<file path="src/rtl/smac_stream_addrgen.sv">
// Strided word-address generator for one SMAC stream (source a or sink d); first beat one cycle after req_start.
// Holds addr_o/addr_valid_o while addr_ready_i is low. Define SMAC_ADDRGEN_ROLL_EN for feature-counter wrap (feat_roll_i).
module smac_stream_addrgen #(
    parameter int ADDR_WIDTH   = 32,
    parameter int CNT_WIDTH    = 16,
    parameter int STRIDE_WIDTH = 16,
    parameter int WORD_BYTES   = 4
) (
    input  logic                    clk_i,
    input  logic                    rst_i,
    input  logic                    clear_i,
    input  logic                    req_start_i,
    input  logic [ADDR_WIDTH-1:0]   base_addr_i,
    input  logic [CNT_WIDTH-1:0]    trans_size_i,
    input  logic [CNT_WIDTH-1:0]    line_length_i,
    input  logic [STRIDE_WIDTH-1:0] line_stride_i,
    input  logic [CNT_WIDTH-1:0]    feat_length_i,
    input  logic [STRIDE_WIDTH-1:0] feat_stride_i,
`ifdef SMAC_ADDRGEN_ROLL_EN
    input  logic [CNT_WIDTH-1:0]    feat_roll_i,
`endif
    output logic                    ready_start_o,
    output logic                    done_o,
    output logic                    addr_valid_o,
    input  logic                    addr_ready_i,
    output logic [ADDR_WIDTH-1:0]   addr_o
);

    typedef enum logic {IDLE, RUN} state_e;

    localparam logic [ADDR_WIDTH-1:0] WORD_INC = ADDR_WIDTH'(WORD_BYTES);

    state_e                  state_q, state_d;
    logic                    done_q, done_d;

    logic [CNT_WIDTH-1:0]    trans_size_q;
    logic [CNT_WIDTH-1:0]    line_last_q;
    logic [CNT_WIDTH-1:0]    feat_last_q;
    logic [ADDR_WIDTH-1:0]   line_stride_q;
    logic [ADDR_WIDTH-1:0]   feat_stride_q;

    logic [CNT_WIDTH-1:0]    word_idx_q;
    logic [CNT_WIDTH-1:0]    line_idx_q;
    logic [CNT_WIDTH-1:0]    beat_cnt_q;
    logic [ADDR_WIDTH-1:0]   line_off_q;
    logic [ADDR_WIDTH-1:0]   feat_base_q;

`ifdef SMAC_ADDRGEN_ROLL_EN
    logic [ADDR_WIDTH-1:0]   base_addr_q;
    logic [CNT_WIDTH-1:0]    feat_roll_q;
    logic [CNT_WIDTH-1:0]    feat_idx_q;
`endif

    logic start_acc;
    logic xfer;
    logic last_beat;
    logic word_end;
    logic line_end;

    assign start_acc = (state_q == IDLE) && req_start_i && !clear_i;
    assign xfer      = (state_q == RUN) && addr_ready_i;
    assign last_beat = xfer && (beat_cnt_q == trans_size_q - CNT_WIDTH'(1));
    assign word_end  = (word_idx_q == line_last_q);
    assign line_end  = (line_idx_q == feat_last_q);

    always_ff @(posedge clk_i or posedge rst_i) begin
        if (rst_i) begin
            state_q <= IDLE;
            done_q  <= 1'b0;
        end else begin
            state_q <= state_d;
            done_q  <= done_d;
        end
    end

    always_comb begin
        state_d = state_q;
        done_d  = 1'b0;
        if (clear_i) begin
            state_d = IDLE;
        end else begin
            case (state_q)
                IDLE: begin
                    if (req_start_i) begin
                        // A zero-length transfer completes without entering RUN.
                        if (trans_size_i == '0) done_d  = 1'b1;
                        else                    state_d = RUN;
                    end
                end
                RUN: begin
                    if (last_beat) begin
                        state_d = IDLE;
                        done_d  = 1'b1;
                    end
                end
                default: state_d = IDLE;
            endcase
        end
    end

    always_ff @(posedge clk_i or posedge rst_i) begin
        if (rst_i) begin
            trans_size_q  <= '0;
            line_last_q   <= '0;
            feat_last_q   <= '0;
            line_stride_q <= '0;
            feat_stride_q <= '0;
            word_idx_q    <= '0;
            line_idx_q    <= '0;
            beat_cnt_q    <= '0;
            line_off_q    <= '0;
            feat_base_q   <= '0;
`ifdef SMAC_ADDRGEN_ROLL_EN
            base_addr_q   <= '0;
            feat_roll_q   <= '0;
            feat_idx_q    <= '0;
`endif
        end else if (clear_i) begin
            trans_size_q  <= '0;
            line_last_q   <= '0;
            feat_last_q   <= '0;
            line_stride_q <= '0;
            feat_stride_q <= '0;
            word_idx_q    <= '0;
            line_idx_q    <= '0;
            beat_cnt_q    <= '0;
            line_off_q    <= '0;
            feat_base_q   <= '0;
`ifdef SMAC_ADDRGEN_ROLL_EN
            base_addr_q   <= '0;
            feat_roll_q   <= '0;
            feat_idx_q    <= '0;
`endif
        end else if (start_acc) begin
            // Lengths of 0 behave as 1, so store the last valid index directly.
            trans_size_q  <= trans_size_i;
            line_last_q   <= (line_length_i == '0) ? '0 : line_length_i - CNT_WIDTH'(1);
            feat_last_q   <= (feat_length_i == '0) ? '0 : feat_length_i - CNT_WIDTH'(1);
            line_stride_q <= ADDR_WIDTH'(line_stride_i);
            feat_stride_q <= ADDR_WIDTH'(feat_stride_i);
            word_idx_q    <= '0;
            line_idx_q    <= '0;
            beat_cnt_q    <= '0;
            line_off_q    <= '0;
            feat_base_q   <= base_addr_i;
`ifdef SMAC_ADDRGEN_ROLL_EN
            base_addr_q   <= base_addr_i;
            feat_roll_q   <= feat_roll_i;
            feat_idx_q    <= '0;
`endif
        end else if (xfer) begin
            beat_cnt_q <= beat_cnt_q + CNT_WIDTH'(1);
            if (!word_end) begin
                word_idx_q <= word_idx_q + CNT_WIDTH'(1);
            end else begin
                word_idx_q <= '0;
                if (!line_end) begin
                    line_idx_q <= line_idx_q + CNT_WIDTH'(1);
                    line_off_q <= line_off_q + line_stride_q;
                end else begin
                    line_idx_q <= '0;
                    line_off_q <= '0;
`ifdef SMAC_ADDRGEN_ROLL_EN
                    if ((feat_roll_q != '0) && (feat_idx_q == feat_roll_q - CNT_WIDTH'(1))) begin
                        feat_idx_q  <= '0;
                        feat_base_q <= base_addr_q;
                    end else begin
                        feat_idx_q  <= feat_idx_q + CNT_WIDTH'(1);
                        feat_base_q <= feat_base_q + feat_stride_q;
                    end
`else
                    feat_base_q <= feat_base_q + feat_stride_q;
`endif
                end
            end
        end
    end

    assign ready_start_o = (state_q == IDLE);
    assign addr_valid_o  = (state_q == RUN);
    assign done_o        = done_q;
    assign addr_o        = (state_q == RUN)
                         ? feat_base_q + line_off_q + ADDR_WIDTH'(word_idx_q) * WORD_INC
                         : '0;

endmodule

</file>
<file path="config.mk">
export PLATFORM = ihp-sg13g2
export DESIGN_NAME = smac_stream_addrgen
export DESIGN_NICKNAME = d
export VERILOG_FILES = /design/src/rtl/smac_stream_addrgen.sv
export SDC_FILE = /design/constraint.sdc
export NUM_CORES = 1
export LEC_CHECK = 0
export ABC_CLOCK_PERIOD_IN_PS = 4900
export BUFFER_PORTS_ARGS = -buffer_cell sg13g2_buf_2
export CAP_MARGIN = 20
export CORE_MARGIN = 17
export CORE_UTILIZATION = 55
export CTS_CLUSTER_DIAMETER = 30
export DETAILED_ROUTE_END_ITERATION = 8
export PLACE_DENSITY = 0.74
export REMOVE_ABC_BUFFERS = 1
export SYNTH_ARGS = -nofsm -noshare
export SYNTH_HDL_FRONTEND = slang
export SYNTH_SLANG_ARGS = --single-unit
</file>
<file path="constraint.sdc">
create_clock -name clk_i -period 4.9 [get_ports clk_i]
set_input_delay 0 -clock clk_i [delete_from_list [all_inputs] [get_ports clk_i]]
set_output_delay 0 -clock clk_i [all_outputs]
set_load 0.02 [all_outputs]
</file>
==> metrics.txt, run 1 <==
status=complete, but fails checks; failing checks=fanout limit; Setup CP Type=reg -> out; drt via density=roughly 6.6; antenna violations before repair=0; CP Data Arrival Time=3.22 ns; Tot GR Track Use=0.121; worst hold path startpoint=clear_i; # Taps=0; Slew HR=0.764; cell area after layout=about 0.032 mm^2; xor/xnor share of the synthesized area=0.116; RR Startpoint=line_off_q[3]; Compound-Gate Fraction of Synth Area=0.173; # DRC=0; total CTS buffers=49; # Post-CTS Setup Buffers=0; post-synth cell types=38; FP Rows=59; Critical Path Start Type=flip-flop; largest family of logic cells by synthesized area=simple AND/OR/NAND/NOR gates; share of cells above drive strength 1=0.0975; register area=approximately 0.0095 mm^2; Max Clock Skew=0.0107 ns; Initial Util=0.558; Worst Path Required=slightly below 5 ns; Root Buffer=buf_8; vias in the first global route=around 15k; filler cell count=2613; post-cts resize count=0; Reg2Reg Setup Slack=2.03 ns; deepest clock path buffer count=3; hold path depth=4; RePlAce Congestion=around 0.52; ant diodes=0; P&R area growth vs syn=12.5%; Power Dens Cells=140 mW/mm^2; post-synthesis cell count=2102; gr ovfl total=0; Final Max Tran Viols=0; Worst Hold Slack=0.0423 ns; Post-DRT Antenna Nets=0; Worst Reg-to-Reg Cells=13; die width=260 um; worst-path maximum fanout=8; area occupied by multi-input gates=0.0155 mm^2; Synth Flop Type=dfrbpq_1; drt wl/cell=~27 um; Critical Path End Type=output pin; post-synthesis mux area share=0.0123; largest net degree at the start of global routing=17; Synth Area per Inst=13.4 um^2; vias=between 15k and 20k; Pre-Repair DR Iteration Count=5; DP Wirelength=48400 um; H-tree Lvls=5; r2r endpoint=line_off_q[29]; CTS sink cnt=about 190; post-synthesis sequential element count=between 150 and 200; DP Area=between 0.02 and 0.03 mm^2; crit share post-route=0.658; Hold Path End=feat_base_q[23]; CTS tree=done; Max-cap violations=0; simple-gate share of the synthesized area=0.252; synth warn=1; routed wire length=between 60000 and 70000 um; Final Setup Violations=0; port bufs=151; Final nets=2436; LEAKAGE=between 1000 and 1500 nW; Die Y=roughly 260 um; Seq/Total Area, Yosys=0.339; Slew @ Worst Pin=0.593 ns; highest clock rate=~310 MHz; max-fanout violation count=1; clock latency on the worst-skew pair=0.38 ns; RSZ-0062 raised after global routing=false; VDD IR-drop max=3.79 mV; die area=~0.068 mm^2; fin crit period=3.22 ns; Core ar.=0.0503 mm^2; CTS clk-pin slew, worst paths=roughly 0.030 ns; Final Hold Vio Count=0; cell area after synthesis=0.0281 mm^2; first-pass GRT wire length=98900 um; DR iter-0 viols=~1.2k; path category of the worst min-delay check=in -> reg; Top Ports=152
how the worst max path moves through the flow:
stage                           end  cells after the start      startpoint
finish                   addr_o[30]                     14  feat_base_q[4]
CTS                      addr_o[13]                     14  feat_base_q[4]
floorplan           feat_base_q[15]                      8    addr_valid_o
global route             addr_o[13]                     14  feat_base_q[4]
detailed placement   line_off_q[31]                     12   line_off_q[1]
global placement         addr_o[13]                     14  feat_base_q[4]
worst max-delay path, stage by stage, from the launching register on:
cell and delay [ns]:
dfrbpq_1 0.24, buf_1 0.18, xor2_1 0.21, nand4_1 0.14, mux2_1 0.16, a221oi_1 0.14, a221oi_1 0.25, or4_1 0.34
a221oi_1 0.31, nor2_2 0.17, o21ai_1 0.22, o21ai_1 0.12, a21oi_2 0.09, mux2_1 0.16, buf_2 0.10
metal layers:
metal,vias up,wire length [um],GRT usage
Metal4,17,4720,0.00701
Metal5,-,162,0.000858
Metal3,653,27400,0.186
Metal1,7541,-,-
Metal2,6997,31000,0.304
repair_timing:
action	4_1_cts	5_1_grt
endpoints found under the hold margin	118	0
setup endpoints to repair	0	0
hold buffers	134	0
per-stage QoR:
step	power (mW)	instances	TNS, ns	util	setup WS [ns]
detailed placement	2.89	2134	0	0.554	2.10
global route	4.56	2319	0	0.628	1.44
CTS	4.41	2319	0	0.628	1.71
finish	4.42	2319	0	0.628	1.68
global placement	2.87	2134	0	0.554	2.17
floorplan	2.70	1836	-26.34	-	-1.02
final cells by class:
type                    count  area share
inverters                  72      0.0124
clock buffers              49      0.0476
repair buffers            432       0.146
flip-flops and latches    194       0.301
clock inverters             2    0.000345
multi-input cells        1570       0.492
sequential cells by signal (all words and copies together) (netlist names):
name           flops
feat_base_q       32
line_off_q        32
beat_cnt_q        16
feat_last_q       16
feat_stride_q     16
line_idx_q        16
line_last_q       16
line_stride_q     16
trans_size_q      16
word_idx_q        16
addr_valid_o       1
done_o             1
cell usage after synthesis (41+ instances only):
cell / n / area (um^2)
a22oi_1: 41 / 445
nor3_1: 44 / 399
inv_1: 72 / 392
nand2_1: 305 / 2210
dfrbpq_1: 194 / 9500
xnor2_1: 152 / 2210
buf_1: 162 / 1180
a21oi_1: 162 / 1470
and2_1: 58 / 526
buf_2: 58 / 526
o21ai_1: 216 / 1960
nand3_1: 62 / 562
nor2_1: 176 / 1280
xor2_1: 72 / 1050
placed cells by master (no fill, tap or decap), types with 8 or more instances in the layout:
master and instances:
nand2_1 305, o21ai_1 216, dfrbpq_1 194, nor2_1 176
a21oi_1 162, xnor2_1 152, buf_2 151, buf_1 147
dlygate4sd3_1 134, inv_1 74, xor2_1 72, nand3_1 62
and2_1 58, nor3_1 44, a22oi_1 41, a221oi_1 34
buf_8 33, nand2b_1 30, a21o_1 29, nor2b_1 29
nand4_1 28, or2_1 26, nor4_1 22, mux2_1 17
buf_16 16, or3_1 13, a21oi_2 8, nand3b_1 8
power by group:
| part | internal, mW | switching, mW |
|---|---|---|
| combinational | 0.272 | 0.355 |
| sequential | 2.25 | 0.0735 |
| clock | 0.970 | 0.498 |
cell families after synthesis:
logic type / after synthesis
AOI/OAI and AO/OA: 491
xor gates and xnor gates: 224
buffers and inverters: 338
DFF: 194
muxes: 18
and+or+nand+nor: 837
Note: power is estimated with default switching activity, not from simulation.
==> inputs of run 2 (changes only) <==
- ABC_AREA: default -> 1
- ABC_CLOCK_PERIOD_IN_PS: 4900 -> 2700
- PLACE_DENSITY: 0.74 -> 0.78
- clock period: 4.9 -> 2.7 ns (I/O delays scaled with it)
==> metrics.txt, run 2 <==
status=complete, but fails checks; failing checks=fanout limit, setup timing; Worst Hold Slack=0.0450 ns (+0.00269 ns); Hold Path End=beat_cnt_q[8]; worst-path maximum fanout=7 (-1); Final Max Tran Viols=0 (unchanged); total power=8.69 mW (+97%); gr ovfl total=0 (unchanged); most frequent cell on the critical path=buf_1; fin crit period=2.84 ns; # DRC=0 (unchanged); largest net degree at the start of global routing=17 (unchanged); vias in the first global route=13.2k (-11%); FP Rows=55 (-6.8%); Final Setup Violations=14 (+14); cell area after synthesis=0.0243 mm^2 (-13%); routed wire length=54600 um (-14%); antenna violations before repair=0 (unchanged); DP Area=0.0254 mm^2 (-8.7%); post-synthesis cell count=1890 (-10%); biggest regs=feat_base_q (32), line_off_q (32); Setup CP Type=reg -> out; r2r endpoint=feat_base_q[16]; filler cell count=2086 (-20%); Synth Area per Inst=12.9 um^2 (-3.6%); Tot GR Track Use=0.118 (-0.00334); hold path depth=5 (+1); most common library cells after synthesis=inv_1 (285), nand2_1 (269), dfrbpq_1 (194); most common cell in the netlist=inv_1; Metal3 WL=22700 um (-17%); vias=13.8k (-9.2%); Final nets=2457 (+0.86%); Final Hold Vio Count=0 (unchanged); CP Data Arrival Time=2.84 ns (-0.38 ns); Power Dens Cells=287 mW/mm^2 (+100%); Root Buffer=buf_8; Seq/Total Area, Yosys=0.391 (+0.0520); clock latency on the worst-skew pair=0.38 ns (about the same); setup TNS=-0.936 ns (-0.936 ns); Synth Flop Type=dfrbpq_1; DR iter-0 viols=857 (-26%); drt via density=5.90 (-10%); commonest non-fill, non-tap cell in the layout=inv_1; Critical Path Start Type=flip-flop; highest clock rate=352 MHz; DP Wirelength=39800 um (-18%); Die Y=244 um (-6.0%); worst hold path startpoint=addr_ready_i; deepest clock path buffer count=3 (unchanged); RSZ-0062 raised after global routing=true; H-tree Lvls=5 (unchanged); max incr delay on CP=0.23 ns (-0.11 ns); CTS clk-pin slew, worst paths=0.03 ns (about the same); Max-cap violations=0 (unchanged); setup ws final=-0.142 ns (-1.82 ns); Pre-Repair DR Iteration Count=5 (unchanged); drt wl/cell=23.3 um (-14%); Synth top area share=0.391 (+0.0520); Slew HR=0.882 (+0.118); P&R area growth vs syn=24.5%; ant diodes=0 (unchanged); Post-DRT Antenna Nets=0 (unchanged); CTS sink cnt=194 (unchanged); total CTS buffers=49 (unchanged); Top Ports=152 (unchanged); Initial Util=0.558 (about the same); CTS tree=done; Worst Path Required=2.70 ns (-2.20 ns); Critical Path End Type=output pin; Reg2Reg Setup Slack=-0.07 ns (-2.10 ns); Area contributors post-synth=dfrbpq_1 (39%), nand2_1 (8.0%), o21ai_1 (6.9%); cell area after layout=0.0303 mm^2 (-4.0%); Core ar.=0.0436 mm^2 (-13%); path category of the worst min-delay check=in -> reg; commonest cells after routing, fill and taps aside=inv_1 (284), nand2_1 (234), buf_1 (222), o21ai_1 (185), dfrbpq_1 (182); RR Startpoint=feat_base_q[1]; crit share post-route=1.05; RePlAce Congestion=0.528 (+0.76%); die width=244 um (-6.0%); Max Clock Skew=0.00845 ns (-0.00227 ns); critical path's slowest cell=dfrbpq_2; LEAKAGE=1040 nW (-23%); synth warn=1 (unchanged); die area=0.0597 mm^2 (-12%); first-pass GRT wire length=84300 um (-15%); VDD IR-drop max=4.55 mV (+20%); Slew @ Worst Pin=0.297 ns (-0.296 ns); post-synthesis sequential element count=194 (unchanged); port bufs=151 (unchanged); share of cells above drive strength 1=0.150 (+0.0521); # Taps=0 (unchanged); leading area contributor after synthesis=dfrbpq_1; Worst Reg-to-Reg Cells=31 (+18); max-fanout violation count=1 (unchanged); Metal4 wire length=2880 um (-39%); WL Metal2=29000 um (-6.5%); post-synth cell types=33 (-13%)
[run 2: changes by cell type after synthesis, moves of 31 or more]
cell | before | now
a21oi_1 | 162 | 122
a221oi_1 | 34 | 3
and2_1 | 58 | 19
buf_1 | 162 | 86
buf_2 | 58 | 6
inv_1 | 72 | 285
nand2_1 | 305 | 269
nand3_1 | 62 | 94
o21ai_1 | 216 | 185
xnor2_1 | 152 | 80
[run 2: area by class of cell]
| class | count | area (um^2) | area share |
|---|---|---|---|
| multi-input combinational | 1284 | 12300 | 0.406 |
| sequential | 194 | 9530 | 0.314 |
| timing repair buffer | 518 | 5350 | 0.177 |
| inverter | 293 | 1610 | 0.0533 |
| clock buffer | 49 | 1500 | 0.0496 |
| clock inverter | 2 | 10.9 | 0.000359 |
[run 2: what timing repair did]
action,in CTS,in global routing
hold endpoints to repair,117,0
pin swaps,10,33
hold buffers,134,0
setup buffers,63,68
setup endpoints to repair,10,72
gates resized for setup,36,51
[run 2: per-layer routing]
metal	share of wire	vias to the layer above	track usage
Metal1	-	7063	-
Metal2	0.53	6225	0.305
Metal3	0.42	518	0.178
Metal4	0.053	2	0.00110
Metal5	0.00053	-	0
[run 2: report_power, final]
part / switching [mW] / internal (mW)
Combinational: 0.924 / 0.699
Clock: 0.911 / 1.76
Sequential: 0.172 / 4.22
Total: 2.01 / 6.68
[run 2: through the flow]
step	util	cells	setup WS, ns
6_report	0.695	2340	-0.142
5_1_grt	0.695	2340	-0.427
4_1_cts	0.682	2294	-0.117
3_5_place_dp	0.584	2046	-0.00808
3_3_place_gp	0.584	2046	0.0862
2_1_floorplan	-	1771	-3.16
[run 2: kinds of logic (layout without fill, tap and decap cells)]
logic type,Yosys count,in the layout,synth area share
flops,194,194,0.391
compound gates,371,371,0.145
xor+xnor,137,137,0.0817
buf+inv,412,862,0.115
simple gates,776,776,0.268
[run 2: critical path, delay by kind of cell (launching register included)]
kind / cells / cell delay, ns
DFF: 1 / 0.23
buffers and inverters: 13 / 0.88
and+or+nand+nor: 17 / 1.24
xor gates and xnor gates: 1 / 0.11
[run 2: worst max-delay path by stage]
stage / from / slack (ns) / endpoint
after floorplan: addr_valid_o / -3.16 / feat_base_q[10]
after global placement: feat_base_q[0] / 0.09 / addr_o[31]
after detailed placement: feat_base_q[0] / -0.008 / addr_o[30]
after CTS: word_idx_q[2] / -0.12 / addr_o[29]
after global routing: word_idx_q[2] / -0.43 / addr_o[16]
final: line_off_q[3] / -0.14 / addr_o[16]
==> inputs of run 3 (changes only) <==
==> constraint.sdc (replaced) <==
create_clock -name clk_i -period 2.7 [get_ports clk_i]
set_input_delay 0.54 -clock clk_i [delete_from_list [all_inputs] [get_ports clk_i]]
set_output_delay 0.54 -clock clk_i [all_outputs]
set_load 0.02 [all_outputs]
==> metrics.txt, run 3 (synthesis results as in run 2) <==
drt wl/cell=23.7 um (+1.7%); status=complete, but fails checks; Setup CP Type=reg -> out; Worst Path Required=2.16 ns (-0.54 ns); Slew HR=0.871 (-0.0111); FP Rows=55 (unchanged); Max Clock Skew=0.00940 ns (+0.000958 ns); worst-path maximum fanout=3 (-4); critical path's slowest cell=dfrbpq_2; VDD IR-drop max=21.3 mV (+370%); biggest regs=feat_base_q (32), line_off_q (32); die width=244 um (unchanged); highest clock rate=291 MHz (-17%); max-fanout violation count=1 (unchanged); Critical Path Start Type=flip-flop; die area=0.0597 mm^2 (unchanged); first-pass GRT wire length=88000 um (+4.4%); largest net degree at the start of global routing=17 (unchanged); Worst Hold Slack=0.303 ns (+0.258 ns); CTS clk-pin slew, worst paths=0.03 ns (about the same); cell area after layout=0.0293 mm^2 (-3.4%); Max-cap violations=0 (unchanged); Power Dens Cells=297 mW/mm^2 (+3.7%); Tot GR Track Use=0.124 (+0.00634); RSZ-0062 raised after global routing=true; CTS tree=done; share of cells above drive strength 1=0.167 (+0.0172); Top Family by Delay on Critical Path=buffers and inverters; deepest clock path buffer count=3 (unchanged); Top Ports=152 (unchanged); Post-DRT Antenna Nets=0 (unchanged); total CTS buffers=49 (unchanged); worst path bufs/invs=23 (+10); filler cell count=2245 (+7.6%); Setup Slack @ Placement=-0.323 ns (-0.315 ns); DP Wirelength=42000 um (+5.5%); # Taps=0 (unchanged); Slew @ Worst Pin=0.324 ns (+0.0278 ns); vias in the first global route=13.5k (+2.2%); DP Area=0.0264 mm^2 (+3.6%); Final Max Tran Viols=0 (unchanged); Final Setup Violations=44 (+30); Initial Util=0.558 (unchanged); vias=13.8k (+0.12%); Hold-fix buffers, CTS=0 (-100%); # DRC=0 (unchanged); DR iter-0 viols=1024 (+19%); ant diodes=0 (unchanged); port bufs=151 (unchanged); most frequent cell on the critical path=buf_1; P&R area growth vs syn=20.4%; Core ar.=0.0436 mm^2 (unchanged); Final Hold Vio Count=0 (unchanged); commonest non-fill, non-tap cell in the layout=buf_1; path category of the worst min-delay check=reg -> reg; Root Buffer=buf_8; LEAKAGE=1060 nW (+1.6%); commonest cells after routing, fill and taps aside=buf_1 (338), inv_1 (282), nand2_1 (219), dfrbpq_1 (189), o21ai_1 (185); setup ws final=-0.735 ns (-0.593 ns); Worst Reg-to-Reg Cells=30 (-3.2%); WP depth=31 (unchanged); max incr delay on CP=0.19 ns (-0.04 ns); CP Data Arrival Time=2.90 ns (+0.06 ns); failing checks=fanout limit, setup timing; gr ovfl total=0 (unchanged); clock latency on the worst-skew pair=0.38 ns (about the same); antenna violations before repair=0 (unchanged); crit share post-route=1.27 (+0.220); hold path depth=2 (-3); fin crit period=3.44 ns (+0.593 ns); RePlAce Congestion=0.531 (+0.47%); H-tree Lvls=5 (unchanged); Critical Path End Type=output pin; drt via density=5.90 (about the same); routed wire length=55700 um (+2.0%); Pre-Repair DR Iteration Count=5 (unchanged); Die Y=244 um (unchanged); CTS sink cnt=194 (unchanged); Final nets=2462 (+0.20%)
==> run 3: power by group <==
part / switching (mW) / internal [mW]
combinational: 0.985 / 0.683
clock: 0.901 / 1.76
sequential: 0.165 / 4.21
total: 2.05 / 6.66
==> run 3: layout make-up <==
cell class | count | area (um^2) | area share
Clock inverter | 2 | 10.9 | 0.000372
Clock buffer | 49 | 1500 | 0.0514
Sequential cell | 194 | 9510 | 0.325
Timing Repair Buffer | 523 | 4250 | 0.145
Inverter | 293 | 1620 | 0.0554
Multi-Input combinational cell | 1284 | 12400 | 0.423
==> run 3: worst reg2reg max path: cells and delay by family, from the launching register on <==
kind / cells / stage delay (ns)
and+or+nand+nor: 12 / 0.96
AOI/OAI and AO/OA: 10 / 0.90
buffers and inverters: 7 / 0.60
DFF: 1 / 0.19
xor gates and xnor gates: 1 / 0.12
==> run 3: worst paths after layout <==
kind / start / to / slack [ns]
worst max register to register: line_off_q[1] / line_off_q[25] / -0.19
worst min register to register: feat_stride_q[4] / feat_stride_q[4] / 0.30
worst max-delay path: line_off_q[4] / addr_o[6] / -0.74
max in group asynchronous: rst_i / feat_stride_q[10] / 1.44
min in group asynchronous: rst_i / trans_size_q[14] / 0.66
worst min-delay path: feat_stride_q[4] / feat_stride_q[4] / 0.30
==> run 3: repair_timing <==
item / 4_1_cts / 5_1_grt
resized for setup: 43 / 86
pin swaps: 19 / 39
setup buffers: 136 / 44
setup endpoints to repair: 32 / 63
==> run 3: metrics by stage <==
step / power, mW / setup TNS, ns / std cells / util
2_1_floorplan: 5.39 / -609.48 / 1771 / -
3_3_place_gp: 5.82 / -2.66 / 2173 / 0.605
3_5_place_dp: 5.89 / -4.95 / 2173 / 0.605
4_1_cts: 8.64 / -8.53 / 2351 / 0.665
5_1_grt: 9.05 / -22.46 / 2345 / 0.672
6_report: 8.71 / -11.37 / 2345 / 0.672
==> run 3: layer usage <==
layer / share of wire / routed length [um] / global-route usage
Metal2: 0.52 / 29000 / 0.314
Metal3: 0.41 / 22800 / 0.185
Metal4: 0.070 / 3920 / 0.0126
Metal5: 0 / 0 / 0
